==> config.mk <==
export PLATFORM = ihp-sg13g2
export DESIGN_NAME = hand_sequencer_flat
export DESIGN_NICKNAME = d
export VERILOG_FILES = /design/src/rtl/hand_sequencer_if.sv /design/src/rtl/hand_sequencer.sv /design/src/flat_wrapper.sv
export SDC_FILE = /design/constraint.sdc
export NUM_CORES = 1
export LEC_CHECK = 0
export BUFFER_PORTS_ARGS = -buffer_cell sg13g2_buf_2
export CORE_ASPECT_RATIO = 0.6
export CORE_UTILIZATION = 45
export CTS_CLUSTER_DIAMETER = 100
export CTS_CLUSTER_SIZE = 7
export DETAILED_ROUTE_END_ITERATION = 10
export PLACE_DENSITY = 0.77
export SYNTH_ARGS = -nofsm -noshare
export SYNTH_HDL_FRONTEND = slang
export SYNTH_SLANG_ARGS = --single-unit
export TNS_END_PERCENT = 100
==> constraint.sdc <==
create_clock -name clk -period 4.43 [get_ports clk]
set_clock_uncertainty 0.2 [all_clocks]
set_input_delay 0.443 -clock clk [delete_from_list [all_inputs] [get_ports clk]]
set_output_delay 0.443 -clock clk [all_outputs]
set_load 0.01 [all_outputs]
==> src/rtl/hand_sequencer_if.sv <==
// Card/state types and the pulse, card-handshake and display bundle between
// hand_sequencer (master) and its environment (slave).
package hand_sequencer_pkg;
  typedef logic [5:0] card_t;
  typedef enum logic [2:0] {
    PREFLOP  = 3'd0,
    FLOP     = 3'd1,
    TURN     = 3'd2,
    RIVER    = 3'd3,
    SHOWDOWN = 3'd4
  } hand_state_t;
endpackage

interface hand_sequencer_if;
  logic start_pulse;
  logic act_pulse;
  logic fold_pulse;
  logic next_pulse;
  logic card_req;
  logic card_valid;
  hand_sequencer_pkg::card_t card_in;
  logic winner_valid;
  logic winner_in;
  // [player][slot]
  hand_sequencer_pkg::card_t [1:0][1:0] player_cards;
  hand_sequencer_pkg::card_t [2:0] flop_card;
  hand_sequencer_pkg::card_t turn_card;
  hand_sequencer_pkg::card_t river_card;
  hand_sequencer_pkg::hand_state_t curr_state;
  logic current_player;
  logic current_dealer;
  logic winner;
  logic start_state;
  logic game_state;
  logic wait_state;

  modport master (
    input  start_pulse, act_pulse, fold_pulse, next_pulse,
    input  card_valid, card_in, winner_valid, winner_in,
    output card_req, player_cards, flop_card, turn_card, river_card,
    output curr_state, current_player, current_dealer, winner,
    output start_state, game_state, wait_state
  );

  modport slave (
    output start_pulse, act_pulse, fold_pulse, next_pulse,
    output card_valid, card_in, winner_valid, winner_in,
    input  card_req, player_cards, flop_card, turn_card, river_card,
    input  curr_state, current_player, current_dealer, winner,
    input  start_state, game_state, wait_state
  );
endinterface

==> src/rtl/hand_sequencer.sv <==
// Heads-up hold'em hand sequencer: start screen -> deal -> betting streets -> showdown -> wait.
// All outputs registered; one card accepted per cycle while card_req is high, none beyond the last needed.
module hand_sequencer
  import hand_sequencer_pkg::*;
#(
  parameter int ACTS_PER_ROUND  = 2,
  parameter int WAIT_MIN_CYCLES = 25_000_000
) (
  input  logic             clk,
  input  logic             reset,
  hand_sequencer_if.master bus
);
  localparam int ACT_W  = $clog2(ACTS_PER_ROUND + 1);
  localparam int WAIT_W = $clog2(WAIT_MIN_CYCLES + 1);
  localparam logic [ACT_W-1:0]  ACT_LAST = ACT_W'(ACTS_PER_ROUND - 1);
  localparam logic [WAIT_W-1:0] WAIT_SAT = WAIT_W'(WAIT_MIN_CYCLES);

  typedef enum logic [2:0] {
    S_START, S_DEAL_HOLE, S_BET, S_DEAL_BOARD, S_SHOW, S_WAIT
  } fsm_t;

  fsm_t                 state_q;
  logic                 card_req_q;
  logic [1:0]           card_idx_q;
  card_t [1:0][1:0]     hole_q;
  card_t [2:0]          flop_q;
  card_t                turn_q;
  card_t                river_q;
  hand_state_t          street_q;
  logic                 player_q;
  logic                 dealer_q;
  logic                 winner_q;
  logic                 start_q;
  logic                 game_q;
  logic                 wait_q;
  logic [ACT_W-1:0]     act_cnt_q;
  logic [WAIT_W-1:0]    wait_cnt_q;

  logic take;
  logic board_last;
  logic new_hand;

  assign take       = card_req_q & bus.card_valid;
  // Flop needs three cards, turn and river one each.
  assign board_last = (street_q != PREFLOP) || (card_idx_q == 2'd2);
  assign new_hand   = ((state_q == S_START) && bus.start_pulse) ||
                      ((state_q == S_WAIT) && bus.next_pulse && (wait_cnt_q == WAIT_SAT));

  always_ff @(posedge clk or posedge reset) begin
    if (reset) begin
      state_q    <= S_START;
      card_req_q <= 1'b0;
      card_idx_q <= '0;
      hole_q     <= '0;
      flop_q     <= '0;
      turn_q     <= '0;
      river_q    <= '0;
      street_q   <= PREFLOP;
      player_q   <= 1'b0;
      dealer_q   <= 1'b0;
      winner_q   <= 1'b0;
      start_q    <= 1'b1;
      game_q     <= 1'b0;
      wait_q     <= 1'b0;
      act_cnt_q  <= '0;
      wait_cnt_q <= '0;
    end else if (new_hand) begin
      state_q    <= S_DEAL_HOLE;
      card_req_q <= 1'b1;
      card_idx_q <= '0;
      hole_q     <= '0;
      flop_q     <= '0;
      turn_q     <= '0;
      river_q    <= '0;
      street_q   <= PREFLOP;
      start_q    <= 1'b0;
      game_q     <= 1'b1;
      wait_q     <= 1'b0;
      act_cnt_q  <= '0;
      wait_cnt_q <= '0;
      if (state_q == S_WAIT) dealer_q <= ~dealer_q;
    end else begin
      case (state_q)
        S_DEAL_HOLE: begin
          // Non-dealer receives first: card k goes to player (dealer ^ ~k[0]), slot k[1].
          if (take) begin
            hole_q[dealer_q ^ ~card_idx_q[0]][card_idx_q[1]] <= bus.card_in;
            card_idx_q <= card_idx_q + 2'd1;
            if (card_idx_q == 2'd3) begin
              state_q    <= S_BET;
              card_req_q <= 1'b0;
              player_q   <= dealer_q;
            end
          end
        end
        S_BET: begin
          if (bus.fold_pulse) begin
            winner_q  <= ~player_q;
            state_q   <= S_WAIT;
            game_q    <= 1'b0;
            wait_q    <= 1'b1;
            act_cnt_q <= '0;
          end else if (bus.act_pulse) begin
            player_q <= ~player_q;
            if (act_cnt_q == ACT_LAST) begin
              act_cnt_q <= '0;
              if (street_q == RIVER) begin
                state_q  <= S_SHOW;
                street_q <= SHOWDOWN;
              end else begin
                state_q    <= S_DEAL_BOARD;
                card_req_q <= 1'b1;
                card_idx_q <= '0;
              end
            end else begin
              act_cnt_q <= act_cnt_q + ACT_W'(1);
            end
          end
        end
        S_DEAL_BOARD: begin
          if (take) begin
            card_idx_q <= card_idx_q + 2'd1;
            case (street_q)
              PREFLOP: flop_q[card_idx_q] <= bus.card_in;
              FLOP:    turn_q  <= bus.card_in;
              TURN:    river_q <= bus.card_in;
              default: ;
            endcase
            if (board_last) begin
              state_q    <= S_BET;
              card_req_q <= 1'b0;
              card_idx_q <= '0;
              player_q   <= ~dealer_q;
              case (street_q)
                PREFLOP: street_q <= FLOP;
                FLOP:    street_q <= TURN;
                default: street_q <= RIVER;
              endcase
            end
          end
        end
        S_SHOW: begin
          if (bus.winner_valid) begin
            winner_q <= bus.winner_in;
            state_q  <= S_WAIT;
            game_q   <= 1'b0;
            wait_q   <= 1'b1;
          end
        end
        S_WAIT: begin
          if (wait_cnt_q != WAIT_SAT) wait_cnt_q <= wait_cnt_q + WAIT_W'(1);
        end
        default: ;
      endcase
    end
  end

  assign bus.card_req       = card_req_q;
  assign bus.player_cards   = hole_q;
  assign bus.flop_card      = flop_q;
  assign bus.turn_card      = turn_q;
  assign bus.river_card     = river_q;
  assign bus.curr_state     = street_q;
  assign bus.current_player = player_q;
  assign bus.current_dealer = dealer_q;
  assign bus.winner         = winner_q;
  assign bus.start_state    = start_q;
  assign bus.game_state     = game_q;
  assign bus.wait_state     = wait_q;

endmodule

==> src/flat_wrapper.sv <==
// flat-port wrapper written by rule: the top's interface ports become plain ports
module hand_sequencer_flat import hand_sequencer_pkg::*;
#(
  parameter int ACTS_PER_ROUND  = 2,
  parameter int WAIT_MIN_CYCLES = 25_000_000
)
  (clk, reset, bus_start_pulse, bus_act_pulse, bus_fold_pulse, bus_next_pulse, bus_card_valid, bus_card_in, bus_winner_valid, bus_winner_in, bus_card_req, bus_player_cards, bus_flop_card, bus_turn_card, bus_river_card, bus_curr_state, bus_current_player, bus_current_dealer, bus_winner, bus_start_state, bus_game_state, bus_wait_state);
  hand_sequencer_if bus_i ();
  input  logic clk;
  input  logic reset;
  input wire logic [$bits(bus_i.start_pulse)-1:0] bus_start_pulse;
  input wire logic [$bits(bus_i.act_pulse)-1:0] bus_act_pulse;
  input wire logic [$bits(bus_i.fold_pulse)-1:0] bus_fold_pulse;
  input wire logic [$bits(bus_i.next_pulse)-1:0] bus_next_pulse;
  input wire logic [$bits(bus_i.card_valid)-1:0] bus_card_valid;
  input wire logic [$bits(bus_i.card_in)-1:0] bus_card_in;
  input wire logic [$bits(bus_i.winner_valid)-1:0] bus_winner_valid;
  input wire logic [$bits(bus_i.winner_in)-1:0] bus_winner_in;
  output wire logic [$bits(bus_i.card_req)-1:0] bus_card_req;
  output wire logic [$bits(bus_i.player_cards)-1:0] bus_player_cards;
  output wire logic [$bits(bus_i.flop_card)-1:0] bus_flop_card;
  output wire logic [$bits(bus_i.turn_card)-1:0] bus_turn_card;
  output wire logic [$bits(bus_i.river_card)-1:0] bus_river_card;
  output wire logic [$bits(bus_i.curr_state)-1:0] bus_curr_state;
  output wire logic [$bits(bus_i.current_player)-1:0] bus_current_player;
  output wire logic [$bits(bus_i.current_dealer)-1:0] bus_current_dealer;
  output wire logic [$bits(bus_i.winner)-1:0] bus_winner;
  output wire logic [$bits(bus_i.start_state)-1:0] bus_start_state;
  output wire logic [$bits(bus_i.game_state)-1:0] bus_game_state;
  output wire logic [$bits(bus_i.wait_state)-1:0] bus_wait_state;
  assign bus_i.start_pulse = bus_start_pulse;
  assign bus_i.act_pulse = bus_act_pulse;
  assign bus_i.fold_pulse = bus_fold_pulse;
  assign bus_i.next_pulse = bus_next_pulse;
  assign bus_i.card_valid = bus_card_valid;
  assign bus_i.card_in = bus_card_in;
  assign bus_i.winner_valid = bus_winner_valid;
  assign bus_i.winner_in = bus_winner_in;
  assign bus_card_req = bus_i.card_req;
  assign bus_player_cards = bus_i.player_cards;
  assign bus_flop_card = bus_i.flop_card;
  assign bus_turn_card = bus_i.turn_card;
  assign bus_river_card = bus_i.river_card;
  assign bus_curr_state = bus_i.curr_state;
  assign bus_current_player = bus_i.current_player;
  assign bus_current_dealer = bus_i.current_dealer;
  assign bus_winner = bus_i.winner;
  assign bus_start_state = bus_i.start_state;
  assign bus_game_state = bus_i.game_state;
  assign bus_wait_state = bus_i.wait_state;
  hand_sequencer #(.ACTS_PER_ROUND(ACTS_PER_ROUND), .WAIT_MIN_CYCLES(WAIT_MIN_CYCLES)) u_core (.clk(clk), .reset(reset), .bus(bus_i));
endmodule
Word-level counts from Yosys, hierarchy flattened
Index checks and enable logic that the tools add are counted.
{"block": "word_totals", "latch_bits": 0, "rom_bits": 0, "elab_cells": 199, "n_memories": 0, "reg_bits": 96, "ram_bits": 0, "output_inout_bits": 64, "in_bits": 15}
{"block": "classes", "n_addsub": 3, "n_eq_ne": 34, "reduce_logical": 41, "div_mod_pow": 0, "n_bitwise": 6, "n_shift": 0, "n_mul": 0, "mux": 88, "n_lt_le_gt_ge": 6}
{"operator": "25-bit two-way mux", "n": 3}
{"operator": "18-bit two-way mux", "n": 4}
{"operator": "24-bit two-way mux", "n": 3}
{"operator": "6-bit two-way mux", "n": 10}
{"operator": "3-bit two-way mux", "n": 17}
{"operator": "2-bit two-way mux", "n": 13}
{"operator": "25-bit by 1-bit adder with 25-bit output (second input constant)", "n": 1}
{"operator": "25-bit == test (second input constant)", "n": 1}
{"operator": "25-bit inequality test (second input constant)", "n": 1}
{"operator": "24-bit bitwise mux", "n": 1}
{"operator": "1-bit two-way mux", "n": 23}
{"operator": "2-bit nonzero test", "n": 10}
{"operator": "18-bit bitwise mux", "n": 1}
{"operator": "3-bit by 1-bit inequality test with 1-bit output (second input constant)", "n": 6}
{"operator": "8-bit AND reduction", "n": 2}
{"operator": "3-bit by 2-bit inequality test with 1-bit output (second input constant)", "n": 5}
{"operator": "3-bit nonzero test", "n": 5}
{"operator": "7-bit AND reduction", "n": 2}
{"operator": "12-bit demux with 1-bit select", "n": 1}
{"operator": "6-bit demux with 2-bit select", "n": 1}
{"operator": "3-bit by 2-bit == test with 1-bit output (second input constant)", "n": 4}
{"operator": "12-bit two-way mux", "n": 1}
{"operator": "3-bit case mux with 4 select lines", "n": 1}
{"operator": "3-bit AND reduction", "n": 4}
{"operator": "other kinds (30)", "n": 58}

Logic depth before layout (Yosys ltp)
Gate-level depths: netlist of the first run.
{"block": "logic_depth", "depth_word": 10, "mapped_depth": 10, "mapped_depth_nobuf": 6}

Worst setup path after synthesis of the first run
Ideal clock, no wire load.
{"block": "synth_path", "kind": "input -> register", "startpoint": "in bus_next_pulse", "endpoint": "reg u_core.wait_cnt_q[22]", "t_arrival_ns": 1.341, "slack_ns": 2.768, "path_stages": 8, "required_ns": 4.110, "setup_time_ns": 0.120, "n_path_buf": 3, "cell_sequence": "inv_1 -> or4_1 -> nor4_2 -> a21o_1 -> buf_2 -> buf_8 -> buf_4 -> nor2_1"}
{"block": "synth_via", "elab_chain_len": 5, "elab_cells_between_ends": 7, "classes_between": "mux: 1; reduce/logical: 6"}
{"item": "from (decl)", "line_no": "flat_wrapper.sv:14", "rtl": "input wire logic [$bits(bus_i.next_pulse)-1:0] bus_next_pulse;"}
{"item": "1-bit logical AND * (2 in a row)", "line_no": "hand_sequencer.sv:47", "rtl": "((state_q == S_WAIT) && bus.next_pulse && (wait_cnt_q == WAIT_SAT));"}
{"item": "1-bit logical OR *", "line_no": "hand_sequencer.sv:46", "rtl": "assign new_hand = ((state_q == S_START) && bus.start_pulse) ||"}
{"item": "2-bit nonzero test (no source line)"}
{"item": "2-bit AND reduction (no source line)"}
{"item": "to (signal assigned)", "line_no": "hand_sequencer.sv:151", "rtl": "if (wait_cnt_q != WAIT_SAT) wait_cnt_q <= wait_cnt_q + WAIT_W'(1);"}
{"item": "to (decl)", "line_no": "hand_sequencer.sv:37", "rtl": "logic [WAIT_W-1:0] wait_cnt_q;"}
Mark *: on every way between the ends. The rest lies on a longest branch, timed or not.
A chain may end at the register's enable or synchronous reset.

Worst setup path after layout of the first run
{"block": "layout_path", "startpoint": "reg u_core.state_q[2]", "endpoint": "reg u_core.flop_q (netlist bit u_core.bus.flop_card[2])"}
{"block": "layout_via", "elab_chain_len": 6, "elab_cells_between_ends": 12, "classes_between": "eq/ne: 2; mux: 1; reduce/logical: 9"}
{"item": "from (decl)", "line_no": "hand_sequencer.sv:22", "rtl": "fsm_t state_q;"}
{"item": "from (signal assigned)", "line_no": "hand_sequencer.sv:51", "rtl": "state_q <= S_START;"}
{"item": "from (signal assigned)", "line_no": "hand_sequencer.sv:68", "rtl": "state_q <= S_DEAL_HOLE;"}
{"item": "from (signal assigned)", "line_no": "hand_sequencer.sv:90", "rtl": "state_q <= S_BET;"}
{"item": "3-bit == test", "line_no": "hand_sequencer.sv:47"}
{"item": "1-bit logical AND (2 in a row)", "line_no": "hand_sequencer.sv:47"}
{"item": "1-bit logical OR", "line_no": "hand_sequencer.sv:46"}
{"item": "2-bit nonzero test (no source line)"}
{"item": "3-bit AND reduction (no source line)"}
{"item": "to (signal, indexed assignment)", "line_no": "hand_sequencer.sv:124", "rtl": "PREFLOP: flop_q[card_idx_q] <= bus.card_in;"}
{"item": "to (decl)", "line_no": "hand_sequencer.sv:26", "rtl": "card_t [2:0] flop_q;"}
Parallel ways exist; a longest one is shown, timed or not.

==> run summary, run 1 <==
crit path buf inv count - 4
clock insertion delay at the later pin of the skew report - 0.30 ns
IO Port Bufs - 78
Critical Path Source Type - flop
min setup slack post-route - 2.02 ns
Max VDD drop - 0.00830 V
crit path capture type - flop
Post-CTS Setup Bufs - 0
post-CTS sizing - 0
Slew HR - 83.0%
DRC Markers - 0
Critical Path Slowest Stage Cell - nor4_2
Largest stage delay, worst path - 0.32 ns
max-fanout violation count - 1
Mapped Area - 8940 sq um
Final #Nets - 637
initial DRC count - 243
synthesized flop and latch total - 96
Setup-failing EPs final - 0
Crit Path Max Fanout - 8
worst-margin pin slew - 0.427 ns
Netlist cell types - 30
Synth top cells by count - dfrbpq_1, nand2_1, nor2_1
initial antenna violation count - 0
core footprint - 19,200 sq um
# rows - 28
Int Power - 2.43 mW
routed vias - 3,910
DRT Wirelength - 18,100 microns
Net Sw Frac - 23.1%
Initial Util - 46.5%
Final min period - 2.41 ns
LEAKAGE - 619 nW
Total GRT Usage - 7.89%
CTS tree - done
critical-path cell list - nand3b_1 > or4_1 > nor4_2 > a21o_1 > buf_1 > buf_1 > buf_1 > buf_1 > a21oi_1
WP data arrival - 2.38 ns
syn avg cell area - 17.1 sq um
first-pass GRT wire length - 28,700 microns
Syn-to-layout area delta - 15.2%
switching power of the nets - 0.729 mW
failing checks - max-fanout violations
Yosys top cell by area - dfrbpq_1
Tapcell Cnt - 0
H-tree levels - 4
Remaining Overflow, GRT - 0
total clock sinks - 96
Avg WL per Cell - 29.1 microns
hold crit path type - reg2reg
chip width - 217 microns
post-synthesis sequential area ratio - 52.6%
Max Clk Rate - 0.416 GHz
routability cong. - 0.558
vias per inst - 6.31
Flop pwr share - 54.6%
CP top delay family - simple AND/OR/NAND/NOR gates
Post-synth top flop - dfrbpq_1
antenna-violating nets left - 0
post-DP HPWL - 14,300 microns
post-placement setup slack - 2.08 ns
pwr dens - 307 nW/um^2
Num CTS Buffers - 17
Setup CP Type - reg2reg
Worst Path Required - 4.41 ns
Antenna Cells - 0
clock share of power - 25.2%
share of layout cells above drive strength 1 - 15.6%
share of the synthesized area in the top cell type - 52.6%
final period utilization - 54.3%
Synth area leaders - dfrbpq_1, mux2_1, nand2_1
die area - 31,300 sq um
Post-Synthesis Cells - 524
synth warn - 1
Initial DRT Pass Iterations - 4
chip height - 144 microns
RSZ-0062 raised after global routing - false
most frequent cell after synthesis - dfrbpq_1
number of global-route vias before repair - 4,173
Setup TNS - 0 ns
Syn Nets - 539
clock-pin slew on the worst setup and hold paths - 0.03 ns
Clock Path Buffers - 2
IO Pins - 79
root cell of the clock tree - buf_8
MaxCap Viol Count - 0
cell mode on critical path - buf_1
Post-CTS Hold Fix Bufs - 0
Comb pwr share - 20.2%
largest net degree at the start of global routing - 17
Hold Fails Final Rpt - 0
Slew Limit Fails - 0
run status - finished, violations left
## tightest hold or removal path: cells and delay by family, from the launching register on
kind | cells | cell delay [ns]
and+or+nand+nor | 1 | 0.04
DFF | 1 | 0.17
buffers and inverters | 1 | 0.03
## cell type report
cell class	instances	area [sq um]
flip-flops and latches	96	4700
clock buffers	17	749
repair buffers	120	1010
inverters	14	76.2
fillers	1055	8910
multi-input cells	373	3750
## metal layers
layer	vias to the layer above	wire length (microns)	track usage [%]
Metal5	-	0	0
Metal1	2019	-	-
Metal3	71	9090	14.1
Metal4	0	426	0.155
Metal2	1820	8550	17.6
## flip-flops by register name, indices dropped and copies added, names as in the netlist
name	cells
u_core.act_cnt_q	2
u_core.bus.card_req	1
u_core.bus.curr_state	3
u_core.bus.current_dealer	1
u_core.bus.current_player	1
u_core.bus.flop_card	18
u_core.bus.game_state	1
u_core.bus.player_cards	24
u_core.bus.river_card	6
u_core.bus.start_state	1
u_core.bus.turn_card	6
u_core.bus.wait_state	1
u_core.bus.winner	1
u_core.card_idx_q	2
u_core.state_q	3
u_core.wait_cnt_q	25
## metrics by stage
step                      utilization (%)  power, mW  area [sq um]  std cells  hold WS (ns)
final                                53.6       3.16         10300        620        0.0738
after global routing                 53.6       3.29         10300        620        0.0939
after CTS                            53.6       3.17         10300        620        0.0768
after detailed placement             49.7       2.37          9540        603        0.0681
after global placement               49.7       2.34          9540        603        0.0635
after floorplan                         -       2.12          8940        524        0.0519
## worst paths after layout
check	startpoint	to	slack [ns]	cells past startpoint
worst max register to register	u_core.state_q[2]	u_core.bus.flop_card[2]	2.02	9
min in group asynchronous	reset	u_core.act_cnt_q[0]	0.32	2
worst min register to register	u_core.act_cnt_q[1]	u_core.act_cnt_q[1]	0.07	2
worst max-delay path	u_core.state_q[2]	u_core.bus.flop_card[2]	2.02	9
worst min-delay path	u_core.act_cnt_q[1]	u_core.act_cnt_q[1]	0.07	2
max in group asynchronous	reset	u_core.bus.flop_card[4]	2.65	6
## cells by family (layout without fill, tap and decap cells)
logic type	after synthesis	after routing	share of synthesized area, %
AND/OR/NAND/NOR	256	256	25.1
AO/OA/AOI/OAI	62	62	6.76
XOR/XNOR	25	25	4.06
buffers and inverters	55	151	5.40
multiplexers	30	30	6.09
flip-flops	96	96	52.6
## power groups by stage
| stage | clock (mW) | combinational [mW] | sequential (mW) |
|---|---|---|---|
| 4_1_cts | 0.804 | 0.642 | 1.72 |
| 2_1_floorplan | 0 | 0.399 | 1.72 |
| 3_3_place_gp | 0 | 0.616 | 1.72 |
| 3_5_place_dp | 0 | 0.638 | 1.73 |
| 5_1_grt | 0.836 | 0.703 | 1.75 |
| 6_report | 0.797 | 0.637 | 1.72 |
## layout by cell type (no fill, tap or decap), types with 3 or more instances in the layout
master / n
or2_1: 5
a21oi_1: 38
nand3b_1: 4
a21o_1: 5
nand4_1: 9
buf_1: 42
nand2b_1: 22
buf_2: 78
and3_1: 3
nand3_1: 13
nor2_1: 46
nor2b_1: 13
buf_16: 16
mux2_1: 30
dfrbpq_1: 96
nand2_1: 72
o21ai_1: 12
a221oi_1: 3
or3_1: 4
or4_1: 4
xor2_1: 16
inv_1: 14
and2_1: 35
nor3_1: 13
xnor2_1: 9
a22oi_1: 4
nor4_1: 9
No activity file was read; power rests on OpenSTA's default activity.
==> run 2, diff against run 1 <==
Settings changed: PLACE_DENSITY 0.77 to 0.79.
Clock period 4.43 ns to 2 ns, I/O delays scaled along.
==> run 2 against run 1 <==
Clock power grew 120%. Design area grew 1.9%. Core utilization rose by 1.0 points. Sequential power rose by 120%. Non-clock buffer count increased by 16. Critical path type unchanged. First-iteration DRC count grew 12%. Combinational power grew 120%. The run still ends with max-fanout violations unresolved. Register-to-register slack got worse by 1.9 ns. Critical path depth shrank 1. Largest power group unchanged. Die area unchanged.
==> run summary, run 2 (synthesis results as in run 1) <==
Final #Nets - 653 (+2.5%)
Initial DRT Pass Iterations - 4 (unchanged)
critical-path cell list - buf_1 > nor2b_1 > buf_1 > nand3_1 > and4_1 > nor2_1 > nor4_1 > or3_1
largest register by flop count - u_core.wait_cnt_q
worst r2r src - u_core.state_q[2]
worst-margin pin slew - 0.441 ns (+0.0135 ns)
Avg WL per Cell - 28.5 microns (-2.2%)
Crit Path Max Fanout - 6 (-2)
Placed Area - 9630 sq um (+0.87%)
Remaining Overflow, GRT - 0 (unchanged)
Total GRT Usage - 7.85% (-0.040 points)
worst reg2reg setup slack - 0.12 ns (-1.91 ns)
Slew HR - 82.4% (-0.54 points)
antenna-violating nets left - 0 (unchanged)
clock insertion delay at the later pin of the skew report - 0.30 ns (about the same)
final hold slack - 0.0189 ns (-0.0549 ns)
MaxCap Viol Count - 0 (unchanged)
Comb pwr share - 20.3% (about the same)
total power - 7.01 mW (+120%)
routability cong. - 0.538 (-3.6%)
Hold EP - u_core.bus.player_cards[17]
initial antenna violation count - 0 (unchanged)
crit path buf inv count - 2 (-2)
HP Start - bus_card_in[5]
Slew Limit Fails - 0 (unchanged)
initial DRC count - 272 (+12%)
Critical Path Slowest Stage Cell - nor2b_1
commonest non-fill, non-tap cell in the layout - dfrbpq_1
post-placement setup slack - 0.215 ns (-1.87 ns)
Post-CTS Hold Fix Bufs - 7 (+7)
Largest stage delay, worst path - 0.26 ns (-0.06 ns)
Worst Path Required - 1.99 ns (-2.42 ns)
total clock sinks - 96 (unchanged)
Setup TNS - 0 ns (unchanged)
chip width - 217 microns (unchanged)
vias per inst - 6.31 (about the same)
hold crit path type - in2reg
CP top delay family - simple AND/OR/NAND/NOR gates
Clock Path Buffers - 2 (unchanged)
post-CTS sizing - 0 (unchanged)
Tapcell Cnt - 0 (unchanged)
IO Pins - 79 (unchanged)
R2R cell count - 8 (-1)
core footprint - 19,200 sq um (unchanged)
Antenna Cells - 0 (unchanged)
final period utilization - 94.1% (+40 points)
Int Power - 5.40 mW (+120%)
Syn-to-layout area delta - 17.4%
DRC Markers - 0 (unchanged)
CTS tree - done
DRT Wirelength - 18,100 microns (+0.33%)
switching power of the nets - 1.61 mW (+120%)
Initial Util - 46.5% (unchanged)
largest net degree at the start of global routing - 17 (unchanged)
Final Cell Area - 10,500 sq um (+1.9%)
LEAKAGE - 614 nW (-0.76%)
failing checks - max-fanout violations
Num CTS Buffers - 17 (unchanged)
number of global-route vias before repair - 4,274 (+2.4%)
pwr dens - 668 nW/um^2 (+120%)
H-tree levels - 4 (unchanged)
Setup CP Type - reg2reg
post-DP HPWL - 14,300 microns (-0.51%)
max-fanout violation count - 1 (unchanged)
Max Clk Rate - 0.532 GHz (+28%)
cell mode on critical path - buf_1
RSZ-0062 raised after global routing - false
Post-CTS Setup Bufs - 0 (unchanged)
# rows - 28 (unchanged)
chip height - 144 microns (unchanged)
Setup-failing EPs final - 0 (unchanged)
Critical Path Source Type - flop
Hold Fails Final Rpt - 0 (unchanged)
die area - 31,300 sq um (unchanged)
Net Sw Frac - 23.0% (-0.053 points)
clock-pin slew on the worst setup and hold paths - 0.03 ns (about the same)
share of layout cells above drive strength 1 - 16.4% (+0.71 points)
first-pass GRT wire length - 28,700 microns (about the same)
min setup slack post-route - 0.119 ns (-1.91 ns)
flip-flop count of the largest register after layout - 25 (unchanged)
clock share of power - 25.1% (about the same)
crit path capture type - flop
IO Port Bufs - 78 (unchanged)
most frequent cells in the layout - dfrbpq_1, buf_2, nand2_1
hold depth - 3 (+1)
WP data arrival - 1.87 ns (-0.51 ns)
Final min period - 1.88 ns (-0.525 ns)
root cell of the clock tree - buf_8
Flop pwr share - 54.6% (about the same)
routed vias - 4,010 (+2.6%)
r2r endpoint - u_core.card_idx_q[1]
run status - finished, violations left
Max VDD drop - 0.0134 V (+62%)
==> run 2: changes by cell type in the layout (fill, tap and decap cells not counted) <==
cell,previous run,this run
buf_4,0,1
inv_1,14,13
inv_2,0,1
dlygate4sd3_1,0,7
buf_2,78,83
buf_1,42,45
==> run 2: final cells by class <==
type,instances,area [sq um]
Clock buffer,17,749
Fill cell,1024,8710
Inverter,14,78.0
Multi-Input combinational cell,373,3750
Sequential cell,96,4700
Timing Repair Buffer,136,1210
==> run 2: layer usage <==
metal,track usage (%),routed length (microns),part of all wire [%]
Metal5,0.0441,110,0.61
Metal3,14.0,8980,50
Metal2,17.6,8650,48
Metal4,0.0141,383,2.1
==> run 2: tightest hold or removal path, stage by stage <==
cell and delay [ns]:
buf_2 0.09, mux2_1 0.12, and2_1 0.07
==> run 2: per-stage QoR <==
step / utilization [%] / std cells
after floorplan: - / 524
after global placement: 50.1 / 611
after detailed placement: 50.1 / 612
after CTS: 54.6 / 636
after global routing: 54.6 / 636
final: 54.6 / 636
==> run 2: power by group through the flow <==
stage / Sequential, mW / Combinational (mW) / Clock, mW
detailed placement: 3.84 / 1.41 / 0
finish: 3.83 / 1.42 / 1.76
global placement: 3.82 / 1.36 / 0
CTS: 3.83 / 1.43 / 1.78
global route: 3.89 / 1.57 / 1.85
floorplan: 3.80 / 0.883 / 0
==> run 2: how the worst max path moves through the flow <==
stage                                      from                    end  slack [ns]  depth (start not counted)
after floorplan           u_core.wait_cnt_q[12]  u_core.wait_cnt_q[22]        0.40                          9
after global placement        u_core.state_q[2]   u_core.card_idx_q[1]        0.27                          8
after detailed placement      u_core.state_q[2]   u_core.card_idx_q[1]        0.22                          8
after CTS                     u_core.state_q[2]   u_core.card_idx_q[1]        0.19                          8
after global routing          u_core.state_q[2]   u_core.card_idx_q[1]        0.04                          8
final                         u_core.state_q[2]   u_core.card_idx_q[1]        0.12                          8
